--- config.mk ---
export PLATFORM = ihp-sg13g2
export DESIGN_NAME = label_sprite_fx
export DESIGN_NICKNAME = d
export VERILOG_FILES = /design/src/rtl/label_sprite_fx.sv
export SDC_FILE = /design/constraint.sdc
export NUM_CORES = 1
export LEC_CHECK = 0
export BUFFER_PORTS_ARGS = -buffer_cell sg13g2_buf_1
export CAP_MARGIN = 30
export CORE_ASPECT_RATIO = 1.4
export CORE_MARGIN = 17
export CORE_UTILIZATION = 35
export DETAILED_ROUTE_END_ITERATION = 8
export MAX_ROUTING_LAYER = Metal4
export SLEW_MARGIN = 10
export SYNTH_ARGS = -nofsm -noshare
export SYNTH_HDL_FRONTEND = slang
export SYNTH_SLANG_ARGS = --single-unit
--- constraint.sdc ---
create_clock -name i_clk -period 2 [get_ports i_clk]
set_input_delay 0.4 -clock i_clk [delete_from_list [all_inputs] [get_ports i_clk]]
set_output_delay 0.4 -clock i_clk [all_outputs]
set_load 0.1 [all_outputs]
--- src/rtl/label_sprite_fx.sv ---
// ============================================================================
//  Module      : label_sprite_fx
//  Description : Bitmap label sprite that slides down into place on frame
//                ticks and can blink once settled; 1-cycle pixel pipeline.
//  Revision    : 1.0 - initial release
// ============================================================================
`default_nettype none

module label_sprite_fx #(
    parameter int COLS        = 24,
    parameter int ROWS        = 8,
    parameter int SCALE_SHIFT = 4,
    parameter int POS_X       = 466,
    parameter int POS_Y       = 296,
    parameter int SLIDE_STEP  = 8,
    parameter int BLINK_HALF  = 30,
    parameter logic [ROWS*COLS*2-1:0] BITMAP  = {(ROWS*COLS){2'b01}},
    parameter logic [95:0]            PALETTE = {24'hFFFFFF, 24'hFF0000,
                                                 24'h0000FF, 24'h000000}
) (
    input  logic        i_clk,
    input  logic        i_reset,
    input  logic [15:0] i_x,
    input  logic [15:0] i_y,
    input  logic        i_v_sync,
    input  logic        i_show,
    input  logic        i_blink_en,
    output logic [7:0]  o_red,
    output logic [7:0]  o_green,
    output logic [7:0]  o_blue,
    output logic        o_sprite_hit,
    output logic        o_settled
);

    localparam logic [1:0] c_st_idle  = 2'd0;
    localparam logic [1:0] c_st_slide = 2'd1;
    localparam logic [1:0] c_st_show  = 2'd2;
    localparam logic [1:0] c_st_off   = 2'd3;

    localparam int          CNT_W  = $clog2(BLINK_HALF + 1);
    localparam logic [CNT_W-1:0] c_cnt_last = CNT_W'(BLINK_HALF - 1);
    localparam logic [16:0] c_x_lo = 17'(POS_X);
    localparam logic [16:0] c_x_hi = 17'(POS_X + (COLS << SCALE_SHIFT));
    localparam logic [16:0] c_h    = 17'(ROWS << SCALE_SHIFT);
    localparam logic [16:0] c_pos_y = 17'(POS_Y);
    localparam logic [16:0] c_step  = 17'(SLIDE_STEP);

    logic [1:0]       r_state;
    logic [1:0]       w_state_nxt;
    logic [15:0]      r_cur_y;
    logic [15:0]      w_cur_y_nxt;
    logic [CNT_W-1:0] r_cnt;
    logic [CNT_W-1:0] w_cnt_nxt;
    logic             r_vsync;
    logic             w_tick;
    logic [16:0]      w_y_sum;

    assign w_tick  = i_v_sync & ~r_vsync;
    assign w_y_sum = {1'b0, r_cur_y} + c_step;

    always_ff @(posedge i_clk) begin
        if (i_reset) begin
            r_state <= c_st_idle;
            r_cur_y <= 16'd0;
            r_cnt   <= '0;
            r_vsync <= 1'b0;
        end else begin
            r_state <= w_state_nxt;
            r_cur_y <= w_cur_y_nxt;
            r_cnt   <= w_cnt_nxt;
            r_vsync <= i_v_sync;
        end
    end

    // Dropping i_show wins over every other transition; cur_y is left alone
    // so the picture never tears mid-frame.
    always_comb begin
        w_state_nxt = r_state;
        w_cur_y_nxt = r_cur_y;
        w_cnt_nxt   = r_cnt;
        if (!i_show) begin
            w_state_nxt = c_st_idle;
        end else begin
            case (r_state)
                c_st_idle: begin
                    if (w_tick) begin
                        w_cur_y_nxt = 16'd0;
                        w_state_nxt = c_st_slide;
                    end
                end
                c_st_slide: begin
                    if (w_tick) begin
                        if (w_y_sum >= c_pos_y) begin
                            w_cur_y_nxt = c_pos_y[15:0];
                            w_state_nxt = c_st_show;
                            w_cnt_nxt   = '0;
                        end else begin
                            w_cur_y_nxt = w_y_sum[15:0];
                        end
                    end
                end
                default: begin
                    if (r_state == c_st_off && !i_blink_en) begin
                        w_state_nxt = c_st_show;
                        w_cnt_nxt   = '0;
                    end else if (w_tick && i_blink_en) begin
                        if (r_cnt == c_cnt_last) begin
                            w_cnt_nxt   = '0;
                            w_state_nxt = (r_state == c_st_show) ? c_st_off : c_st_show;
                        end else begin
                            w_cnt_nxt = r_cnt + 1'b1;
                        end
                    end
                end
            endcase
        end
    end

    logic [16:0] w_x, w_y, w_y_lo, w_y_hi, w_dx, w_dy, w_col, w_row;
    logic        w_in_box;
    logic [31:0] w_cell;
    logic [1:0]  w_idx;
    logic        w_visible;
    logic        w_hit;
    logic [23:0] w_rgb;

    assign w_x      = {1'b0, i_x};
    assign w_y      = {1'b0, i_y};
    assign w_y_lo   = {1'b0, r_cur_y};
    assign w_y_hi   = w_y_lo + c_h;
    assign w_in_box = (w_x >= c_x_lo) && (w_x < c_x_hi) &&
                      (w_y >= w_y_lo) && (w_y < w_y_hi);
    assign w_dx     = w_x - c_x_lo;
    assign w_dy     = w_y - w_y_lo;
    assign w_col    = w_dx >> SCALE_SHIFT;
    assign w_row    = w_dy >> SCALE_SHIFT;

    // Cell index is forced to 0 outside the box so the bitmap select stays in range.
    assign w_cell    = w_in_box ? (32'(w_row) * 32'(COLS) + 32'(w_col)) : 32'd0;
    assign w_idx     = BITMAP[w_cell * 32'd2 +: 2];
    assign w_visible = (r_state == c_st_slide) || (r_state == c_st_show);
    assign w_hit     = w_in_box && (w_idx != 2'd0) && w_visible;
    assign w_rgb     = PALETTE[32'(w_idx) * 32'd24 +: 24];

    always_ff @(posedge i_clk) begin
        if (i_reset) begin
            o_sprite_hit <= 1'b0;
            o_red        <= 8'd0;
            o_green      <= 8'd0;
            o_blue       <= 8'd0;
        end else begin
            o_sprite_hit <= w_hit;
            o_red        <= w_hit ? w_rgb[23:16] : 8'd0;
            o_green      <= w_hit ? w_rgb[15:8]  : 8'd0;
            o_blue       <= w_hit ? w_rgb[7:0]   : 8'd0;
        end
    end

    assign o_settled = (r_state == c_st_show) || (r_state == c_st_off);

endmodule

`default_nettype wire

Word level (Yosys, flattened, before mapping)
Cells that the tools add are included.
Word-level totals
  input port bits: 37
  logic and storage cells: 75
  output and inout bits: 26
  register bits after elaboration: 49
Cells by class
  add/subtract/negate cells: 6
  eq/ne operators: 7
  bitwise operators: 5
  mux-type cells: 19
  multiply operators: 2
  shift operators: 2
  $lt $le $gt $ge: 5
  reductions and logical operators: 21
Operators by type and width (number)
  384-bit by 21-bit variable part select with 2-bit output (first input constant): 1
  96-bit by 8-bit variable part select with 24-bit output (first input constant): 1
  16-bit 2-to-1 mux: 3
  16-bit case mux with 2 select lines: 1
  5-bit 2-to-1 mux: 5
  18-bit by 13-bit adder with 19-bit output: 1
  19-bit 2-to-1 mux: 1
  16-bit by 4-bit adder with 17-bit output (second input constant): 1
  16-bit by 8-bit adder with 17-bit output (second input constant): 1
  17-bit by 9-bit greater-or-equal comparator with 1-bit output (second input constant): 1
  16-bit by 17-bit < comparator with 1-bit output: 1
  16-bit by 16-bit subtractor with 17-bit output: 1
  16-bit by 9-bit subtractor with 17-bit output (second input constant): 1
  16-bit greater-or-equal comparator: 1
  16-bit by 9-bit greater-or-equal comparator with 1-bit output (second input constant): 1
  16-bit by 10-bit < comparator with 1-bit output (second input constant): 1
  13-bit by 2-bit multiplier with 15-bit output (second input constant): 1
  2-bit 2-to-1 mux: 6
  5-bit case mux with 2 select lines: 1
  5-bit AND reduction: 2
  4-bit nonzero test: 2
  1-bit logical AND: 7
  2-bit inequality test (second input constant): 3
  5-bit by 1-bit adder with 5-bit output (second input constant): 1
  other kinds (15): 22

Logic depth before layout (Yosys ltp)
Gate-level depths: netlist of the first run.
  depth in word-level cells: 11
  depth in mapped cells: 6
  depth with buffers taken out: 5

Worst setup path before layout of the first run
OpenSTA, ideal clock, no wires.
  kind: reg-to-output
  start point: register o_blue[6] (netlist name)
  end point: output o_blue[1]
  slack: 0.694 ns
  path buffers: 1
  data required time: 1.600 ns
  arrival time: 0.906 ns
  stages on the path, launching flop included: 2
  cell sequence: dfrbpq_1 buf_1
RTL lines
  to (decl): RTL line 30  | output logic [7:0] o_blue,

Worst setup path after layout of the first run
  start point: register r_state[1]
  end point: register r_cnt[2]
Between the ends
  cells in the longest elaborated chain, start to end: 4
  elaborated cells between the ends (all ways): 11
  those cells by class: eq/ne (4); mux (2); bitwise (1); reduce/logical (4)
Ends and longest elaborated chain
  from (decl): RTL line 48  | logic [1:0] r_state;
  from (signal assigned): RTL line 63  | r_state <= c_st_idle;
  from (signal assigned): RTL line 68  | r_state <= w_state_nxt;
  2-bit equality test: RTL line 103  | if (r_state == c_st_off && !i_blink_en) begin
  1-bit logical AND: RTL line 103
  3-bit nonzero test (no source line) / 5-bit 2-to-1 mux (equally long branches)
  5-bit AND reduction (no source line) / 5-bit case mux with 2 select lines (equally long branches)
  to (signal assigned): RTL line 70  | r_cnt <= w_cnt_nxt;
  to (decl): RTL line 52  | logic [CNT_W-1:0] r_cnt;
Several ways; a longest one is shown, not always the timed one.
A chain may end at the register's enable or synchronous reset.

==> run_results.csv, run 1 <==
group,metric,value,unit
run_status,outcome,"completed",
die,dieWidth,102,um
sta,fmax,839,MHz
die,ios,63,
synth,ys_ff_latch,16,
synth,postSynthAreaPerCell,13.2,sq um
worst_setup_path,slowest_stage,"dfrbpq_1",
worst_setup_path,crit_type,"flip-flop to flip-flop",
clock_tree,cts_sinks,16,
sta,finalSetupTns,0,ps
die,dieHeight,130,um
die,rows,24,
place,finalWeightedCongestion,0.634,
final_layout,antenna_cells,0,
pwr,ir_drop,0.00266,V
sta,finalSetupViolations,0,
route,wirelength,4560,um
place,place_inst,222,
route,routed_via_density,5.26,
synth,yosysWarnings,1,
final_layout,final_common_cell,"buf_1",
final_layout,fin_cells,227,
worst_setup_path,r2r_slack,810,ps
clock_tree,path_clk_slew,40,ps
sta,period_minus_slack,1190,ps
clock_tree,holdBufCountCts,0,
clock_tree,postCtsSetupBuffers,0,
synth,synth_ff_type,"dfrbpq_1",
worst_setup_path,cp.arrival,1240,ps
sta,tightest_slew,431,ps
worst_setup_path,required,2050,ps
sta,finalClockSkew,3.41,ps
sta,grt_setup_unrepaired,"false",
global_routing,grt_pass1_vias,1170,
route,routedWlPerCell,20.1,um
final_layout,drive_above_1_share,0.0485,
pwr,p_total,0.710,mW
synth,synth_mux_area_frac,0.0326,
synth,syn_inst,173,
route,drc_errors,0,
sta,whs,329,ps
hold_path,hold_class,"flip-flop to flip-flop",
sta,drv_fanout,0,
clock_tree,cts_made_buffers,5,
synth,yosysSeqAreaShare,0.343,
synth,synth-compound-area-share,0.163,
worst_setup_path,cp_top_family,"compound AO/OA/AOI/OAI gates",
place,dp_hpwl,3870,um
final_layout,syn_to_final_growth,17.7,%
die,nWellTaps,0,
global_routing,grt_max_degree,9,
worst_setup_path,crit_path_max_incr_delay,200,ps
die,fp.dieArea,13200,sq um
place,io_buffers,42,
sta,slew_headroom,0.828,
clock_tree,h-tree-depth,2,
synth,synth_xor_area_frac,0.00636,
global_routing,grt_pass1_wl,7100,um
route,drt_iter0_markers,63,
sta,hold_viol,0,
worst_setup_path,worstPathCellList,"buf_1, nor2b_1, a22oi_1, a21oi_2, nand3_1, a21oi_1",
route,ant_nets,0,
worst_setup_path,end_kind,"flip-flop",
worst_setup_path,path_max_fanout,8,
sta,fin_crit_sh,0.596,
die,core,6140,sq um
final_layout,final_cell_mix,"buf_1 (45), tielo (16), dfrbpq_1 (16), tiehi (16), a21oi_1 (15)",
global_routing,overflow,0,
route,dr_total_vias,1195,
global_routing,grt_usage,0.0708,
synth,syn_area,2280,sq um
job,maxCapViolations,0,
route,first_pass_iters,4,
clock_tree,tritoncts,"done",
clock_tree,ctsResizeCount,0,
pwr,power_density,264,nW/um^2
die,initial_core_util,0.372,
clock_tree,insertion_delay,180,ps
final_layout,final_net_count,266,
sta,drv_slew,0,
worst_setup_path,path_buf_inv,1,
synth,synth_comb_area_leader,"simple AND/OR/NAND/NOR gates",
global_routing,antenna_found_initial,0,
clock_tree,cts_root_buf,"buf_4",
clock_tree,clock_path_buffers,2,
pwr,power_leakage,222,nW
synth,ys_types,33,
synth,yosys.area_share.simple,0.333,
worst_setup_path,cp-start-kind,"flip-flop",
## routing by layer
metal / part of all wire / GRT usage / wire [um]
Metal4: 0.017 / 0 / 77
Metal5: 0 / - / 0
Metal3: 0.38 / 0.0653 / 1720
Metal2: 0.60 / 0.150 / 2760
## flip-flops by register name, summed over array words and instances (netlist names)
| signal | cells |
|---|---|
| r_vsync | 1 |
| o_sprite_hit | 1 |
| o_blue | 1 |
| r_cur_y | 6 |
| r_cnt | 5 |
| r_state | 2 |
## through the flow
stage / worst slack (ps) / utilization / area [sq um]
final: 808 / 0.438 / 2690
after global routing: 691 / 0.438 / 2690
after CTS: 789 / 0.438 / 2690
after detailed placement: 642 / 0.426 / 2610
after global placement: 660 / 0.426 / 2610
after floorplan: 694 / - / 2500
## worst register-to-register path: stages, from the launching register on
cell	delay [ps]
dfrbpq_1	200
buf_1	180
nor2b_1	170
a22oi_1	120
a21oi_2	180
nand3_1	100
a21oi_1	100
## cell type report
cell class / count / area, sq um
clock buffer: 5 / 72.6
sequential: 16 / 784
multi-input combinational: 120 / 1220
fill: 405 / 3450
inverter: 9 / 50.8
tie: 32 / 232
timing repair buffer: 45 / 327
## cells by family (layout without fill, tap and decap cells)
group / count (synthesis) / after routing
buf+inv: 35 / 59
other cells: 2 / 32
xor+xnor: 1 / 1
compound gates: 36 / 36
mux: 4 / 4
flops: 16 / 16
simple gates: 79 / 79
## synth_stat cells (2+ instances only)
cell,instances,area [sq um]
a21o_1,2,25.4
a21oi_1,15,136
a221oi_1,5,72.6
a22oi_1,3,32.5
and2_1,4,36.3
and3_1,2,25.4
buf_1,24,174
dfrbpq_1,16,784
inv_1,8,43.5
mux2_1,3,54.4
nand2_1,9,65.3
nand2b_1,8,72.6
nand3_1,6,54.4
nand4_1,4,43.5
nor2_1,9,65.3
nor2b_1,13,118
nor3_1,5,45.4
nor3_2,2,32.7
nor4_1,7,76.2
o21ai_1,10,90.7
or2_1,3,27.2
or3_1,2,25.4
or4_1,3,43.5
## path summary, 6_finish.rpt
kind	to	cells past startpoint	startpoint
worst max-delay path	r_cnt[2]	6	r_state[1]
worst min-delay path	r_cnt[4]	2	r_cnt[4]
worst max register to register	r_cnt[2]	6	r_state[1]
worst min register to register	r_cnt[4]	2	r_cnt[4]
## report_power, final
part	total, mW	internal [mW]	switching, mW
clock network	0.162	0.0914	0.0707
logic	0.111	0.0237	0.0873
registers	0.436	0.435	0.00148
No activity file was read; power rests on OpenSTA's default activity.
==> run 2: changes to the inputs <==
- ABC_AREA: not set -> 1
- clock period: 2 -> 1.19 ns (I/O delays scaled with it)
==> run 2 against run 1 <==
Worst setup slack lost 790 ps. Non-clock buffer count grew 16. Utilization grew 2.3 points. Synthesized area grew 2.9%. Critical endpoint is now r_cur_y[6].
==> run_results.csv, run 2 <==
group,metric,value,unit
worst_setup_path,end_kind,"flip-flop",
worst_setup_path,required,1260,ps
synth,yosysSeqAreaShare,0.334,
synth,ys_ff_latch,16,
route,wl_metal3,1820,um
synth,syn_inst,204,
synth,synthTopCellsByArea,"dfrbpq_1 (33%), nand2_1 (12%), buf_1 (7.4%), a21oi_1 (6.2%), nand3_1 (6.2%)",
final_layout,multi_input_area,1250,sq um
sta,hold_viol,0,
route,dr_total_vias,1334,
worst_setup_path,cpMostUsedCell,"nand2_2",
global_routing,grt_max_degree,9,
clock_tree,cts_sinks,16,
hold_path,hold_class,"input port to flip-flop",
global_routing,grt_pass1_vias,1312,
sta,tightest_slew,415,ps
pwr,power_leakage,223,nW
route,route.metal4.wl,143,um
synth,yosys.area.top_type_share,0.334,
place,io_buffers,42,
sta,finalSetupViolations,0,
pwr,clockPowerShare,0.240,
synth,synth_most_common_cell,"nand2_1",
final_layout,syn_to_final_growth,27.2,%
die,dieHeight,131,um
synth,yosysWarnings,1,
sta,finalSetupTns,0,ps
pwr,p_switching,0.326,mW
pwr,pwr-share-comb,0.186,
place,dp_hpwl,4070,um
sta,fin_crit_sh,0.983,
sta,slew_headroom,0.834,
global_routing,grt_usage,0.0722,
die,rows,25,
job,maxCapViolations,0,
route,wirelength,4800,um
final_layout,final_net_count,315,
sta,grt_setup_unrepaired,"true",
route,ant_nets,0,
route,metal2Wirelength,2830,um
pwr,ir_drop,0.00427,V
clock_tree,clock_path_buffers,2,
worst_setup_path,crit_type,"flip-flop to flip-flop",
global_routing,antenna_found_initial,0,
die,initial_core_util,0.362,
clock_tree,tritoncts,"done",
final_layout,reg.largest.list,"r_cur_y (6), r_cnt (5), r_state (2)",
synth,syn_area,2350,sq um
final_layout,final_common_cell,"buf_1",
synth,synthTopCellsByCount,"nand2_1 (38), inv_1 (25), buf_1 (24)",
global_routing,overflow,0,
synth,synth_area_leader_cell,"dfrbpq_1",
clock_tree,cts_made_buffers,5,
run_status,outcome,"completed",
clock_tree,insertion_delay,190,ps
die,nWellTaps,0,
die,core,6490,sq um
sta,drv_fanout,0,
worst_setup_path,slowest_stage,"dfrbpq_2",
route,first_pass_iters,4,
place,finalWeightedCongestion,0.576,
sta,drv_slew,0,
final_layout,final-seq-area,791,sq um
clock_tree,path_clk_slew,40,ps
synth,ys_types,27,
final_layout,post-route-util,0.461,
final_layout,largest_register_ffs,6,
sta,whs,206,ps
final_layout,fillCellCount,435,
sta,period_minus_slack,1170,ps
pwr,power_density,442,nW/um^2
global_routing,grt_pass1_wl,7700,um
route,drt_iter0_markers,79,
die,ios,63,
clock_tree,cts_root_buf,"buf_4",
final_layout,max_flop_register,"r_cur_y",
pwr,swShare,0.247,
worst_setup_path,crit_path_max_incr_delay,210,ps
final_layout,drive_above_1_share,0.168,
worst_setup_path,worstPathCellList,"inv_2, nor3_2, nand2_2, nand2_2, nand2_2, nand2_2, nand3_1, buf_1, inv_2, nand3_1, a21oi_1",
route,routed_via_density,4.78,
synth,postSynthAreaPerCell,11.5,sq um
die,fp.dieArea,13500,sq um
route,drc_errors,0,
worst_setup_path,cp.arrival,1240,ps
final_layout,antenna_cells,0,
die,dieWidth,103,um
pwr,p_int,0.994,mW
final_layout,final_cell_mix,"buf_1 (51), nand2_1 (34), inv_1 (24), nor2_1 (17)",
clock_tree,h-tree-depth,2,
worst_setup_path,path_max_fanout,4,
sta,finalClockSkew,7.49,ps
worst_setup_path,cp-start-kind,"flip-flop",
sta,fmax,855,MHz
route,routedWlPerCell,17.2,um
synth,synth_ff_type,"dfrbpq_1",
pwr,seq_power_share,0.574,
[run 2: worst paths after layout]
check	from	end	slack, ps	cells after the start
worst max-delay path	r_cur_y[5]	r_cur_y[6]	20	11
worst min-delay path	i_v_sync	r_vsync	210	3
worst min register to register	r_cnt[2]	r_cnt[2]	310	2
worst max register to register	r_cur_y[5]	r_cur_y[6]	20	11
[run 2: logic make-up (layout without fill, tap and decap cells)]
family	count (synthesis)	after routing	synth area share
simple gates	103	103	0.388
flops	16	16	0.334
compound gates	31	31	0.128
other cells	2	32	0.00618
xor+xnor	1	1	0.00618
buf+inv	51	96	0.138
[run 2: power groups by stage]
stage	logic, mW	registers [mW]	clock network, mW
3_5_place_dp	0.237	0.766	0
5_1_grt	0.268	0.759	0.355
6_report	0.245	0.758	0.317
2_1_floorplan	0.195	0.767	0
3_3_place_gp	0.235	0.766	0
4_1_cts	0.238	0.758	0.326
[run 2: critical path, delay by kind of cell, from the launching register on]
family / cells / cell delay (ps)
simple gates: 7 / 540
buf+inv: 3 / 220
flops: 1 / 210
compound gates: 1 / 70
[run 2: repair_timing]
item,CTS,global route
hold buffers,0,0
endpoints found under the hold margin,0,0
setup buffers,1,2
gates resized for setup,3,8
pin swaps,3,3
endpoints found under the setup margin,3,11
[run 2: final cells by class]
type,count,share of cell area
inverter,27,0.0510
clock buffer,8,0.0316
sequential,16,0.265
timing repair buffer,61,0.156
tie,32,0.0777
multi-input combinational,135,0.419
[run 2: per-layer routing]
metal | GRT usage | part of all wire
Metal3 | 0.0740 | 0.38
Metal2 | 0.142 | 0.59
Metal5 | - | 0
Metal4 | 0 | 0.030
[run 2: metrics by stage]
step	power [mW]	worst slack, ps	cells	area (sq um)
6_report	1.32	20.4	279	2990
5_1_grt	1.38	-108	279	2990
4_1_cts	1.32	-0.109	277	2940
3_5_place_dp	1.00	8.87	268	2840
3_3_place_gp	1.00	29.6	268	2840
2_1_floorplan	0.961	45.7	234	2570
==> run 3: changes to the inputs <==
==> constraint.sdc (replaced) <==
create_clock -name i_clk -period 1.19 [get_ports i_clk]
set_input_delay 0.0595 -clock i_clk [delete_from_list [all_inputs] [get_ports i_clk]]
set_output_delay 0.0595 -clock i_clk [all_outputs]
set_load 0.1 [all_outputs]
==> run 3 against run 2 <==
The run now ends with negative setup slack unresolved. Critical path depth is the same. Clock skew is 2.6 ps lower. Total power fell by 0.11%.
==> run_results.csv, run 3 (synthesized netlist as in run 2, its figures left out) <==
group,metric,value,unit
final_layout,largest_register_ffs,6,
global_routing,grt_max_degree,9,
clock_tree,h-tree-depth,2,
worst_setup_path,cpMostUsedCell,"nand2_2",
die,core,6490,sq um
worst_setup_path,crit_type,"flip-flop to flip-flop",
global_routing,grt_pass1_wl,7550,um
sta,setup_ws,-6.45,ps
run_status,violations,"negative setup slack",
final_layout,antenna_cells,0,
job,maxCapViolations,0,
die,dieWidth,103,um
worst_setup_path,cp-start-kind,"flip-flop",
sta,finalSetupViolations,2,
worst_setup_path,path_max_fanout,4,
clock_tree,cts_made_buffers,5,
worst_setup_path,slowest_stage,"dfrbpq_2",
final_layout,max_flop_register,"r_cur_y",
final_layout,final_common_cell,"buf_1",
worst_setup_path,worstPathCellList,"nand2_2, nor3_2, nand2_2, nand2_2, nand2_2, nand2_2, nand3_1, buf_1, inv_2, a21oi_1, nor3_2",
worst_setup_path,crit_path_max_incr_delay,200,ps
route,routed_via_density,4.82,
sta,drv_fanout,0,
route,drt_iter0_markers,70,
route,first_pass_iters,4,
route,routedWlPerCell,17.4,um
die,rows,25,
clock_tree,cts_root_buf,"buf_4",
clock_tree,cts_sinks,16,
hold_path,worstHoldStart,"i_v_sync",
place,place_ws,9.73,ps
final_layout,reg.largest.list,"r_cur_y (6), r_cnt (5), r_state (2)",
worst_setup_path,cp-startpoint,"r_cur_y[3]",
worst_setup_path,cp.arrival,1260,ps
final_layout,drive_above_1_share,0.114,
die,initial_core_util,0.362,
worst_setup_path,required,1250,ps
place,finalWeightedCongestion,0.592,
pwr,ir_drop,0.00446,V
final_layout,syn_to_final_growth,26.1,%
clock_tree,tritoncts,"done",
die,dieHeight,131,um
global_routing,overflow,0,
final_layout,fillCellCount,432,
worst_setup_path,end_kind,"flip-flop",
sta,fmax,836,MHz
pwr,power_leakage,224,nW
final_layout,final_net_count,316,
place,dp_hpwl,4090,um
die,ios,63,
sta,grt_setup_unrepaired,"true",
sta,hold_viol,0,
sta,slew_headroom,0.830,
route,wirelength,4860,um
sta,fin_crit_sh,1.01,
clock_tree,path_clk_slew,40,ps
pwr,power_density,445,nW/um^2
global_routing,grt_usage,0.0712,
global_routing,grt_pass1_vias,1265,
final_layout,final_cell_mix,"buf_1 (64), nand2_1 (36), inv_1 (25)",
route,drc_errors,0,
clock_tree,insertion_delay,190,ps
worst_setup_path,r2r_start,"r_cur_y[3]",
die,fp.dieArea,13500,sq um
global_routing,antenna_found_initial,0,
clock_tree,clock_path_buffers,2,
run_status,outcome,"finished with violations",
sta,finalClockSkew,4.92,ps
sta,whs,28.3,ps
place,io_buffers,42,
route,ant_nets,0,
sta,drv_slew,0,
route,dr_total_vias,1349,
die,nWellTaps,0,
hold_path,hold_class,"input port to flip-flop",
sta,period_minus_slack,1200,ps
sta,tightest_slew,426,ps
## run 3: power by group
group          internal (mW)  switching [mW]
Combinational         0.0608           0.182
Sequential             0.750         0.00851
Clock                  0.182           0.135
## run 3: critical path, delay by kind of cell (launching register included)
| family | cells | cell delay (ps) |
|---|---|---|
| and+or+nand+nor | 8 | 620 |
| DFF | 1 | 200 |
| buffers and inverters | 2 | 180 |
| AOI/OAI and AO/OA | 1 | 70 |
## run 3: per-stage QoR
step                setup TNS (ps)  std cells  area, sq um  power (mW)   util
detailed placement               0        267         2810        1.00  0.433
finish                       -12.0        280         2960        1.32  0.457
global placement                 0        267         2810       0.998  0.433
floorplan                        0        234         2570       0.961      -
global route                  -553        280         2960        1.38  0.457
CTS                              0        276         2910        1.32  0.449
## run 3: worst paths after layout
check | endpoint | slack, ps | cells past startpoint
min | r_vsync | 30 | 3
max | r_cur_y[4] | -6 | 11
min reg2reg | r_cnt[0] | 320 | 2
max reg2reg | r_cur_y[4] | -6 | 11
## run 3: repair_timing
action	in CTS	in global routing
gates cloned	0	0
pin swaps	0	4
setup buffers	1	4
resized for setup	0	8
endpoints found under the setup margin	2	12
hold buffers	0	0
## run 3: routing by layer
layer,share of wire,GRT usage,vias to the layer above,routed length [um]
Metal1,-,-,771,-
Metal5,0,-,-,0
Metal3,0.38,0.0743,22,1840
Metal4,0.019,0,0,92
Metal2,0.60,0.138,556,2930
## run 3: layout make-up
cell class | count | area [sq um] | area share
clock buffer | 8 | 94.3 | 0.0318
inverter | 27 | 151 | 0.0508
multi-input combinational | 135 | 1240 | 0.419
sequential | 16 | 791 | 0.267
tie | 32 | 232 | 0.0784
timing repair buffer | 62 | 452 | 0.152
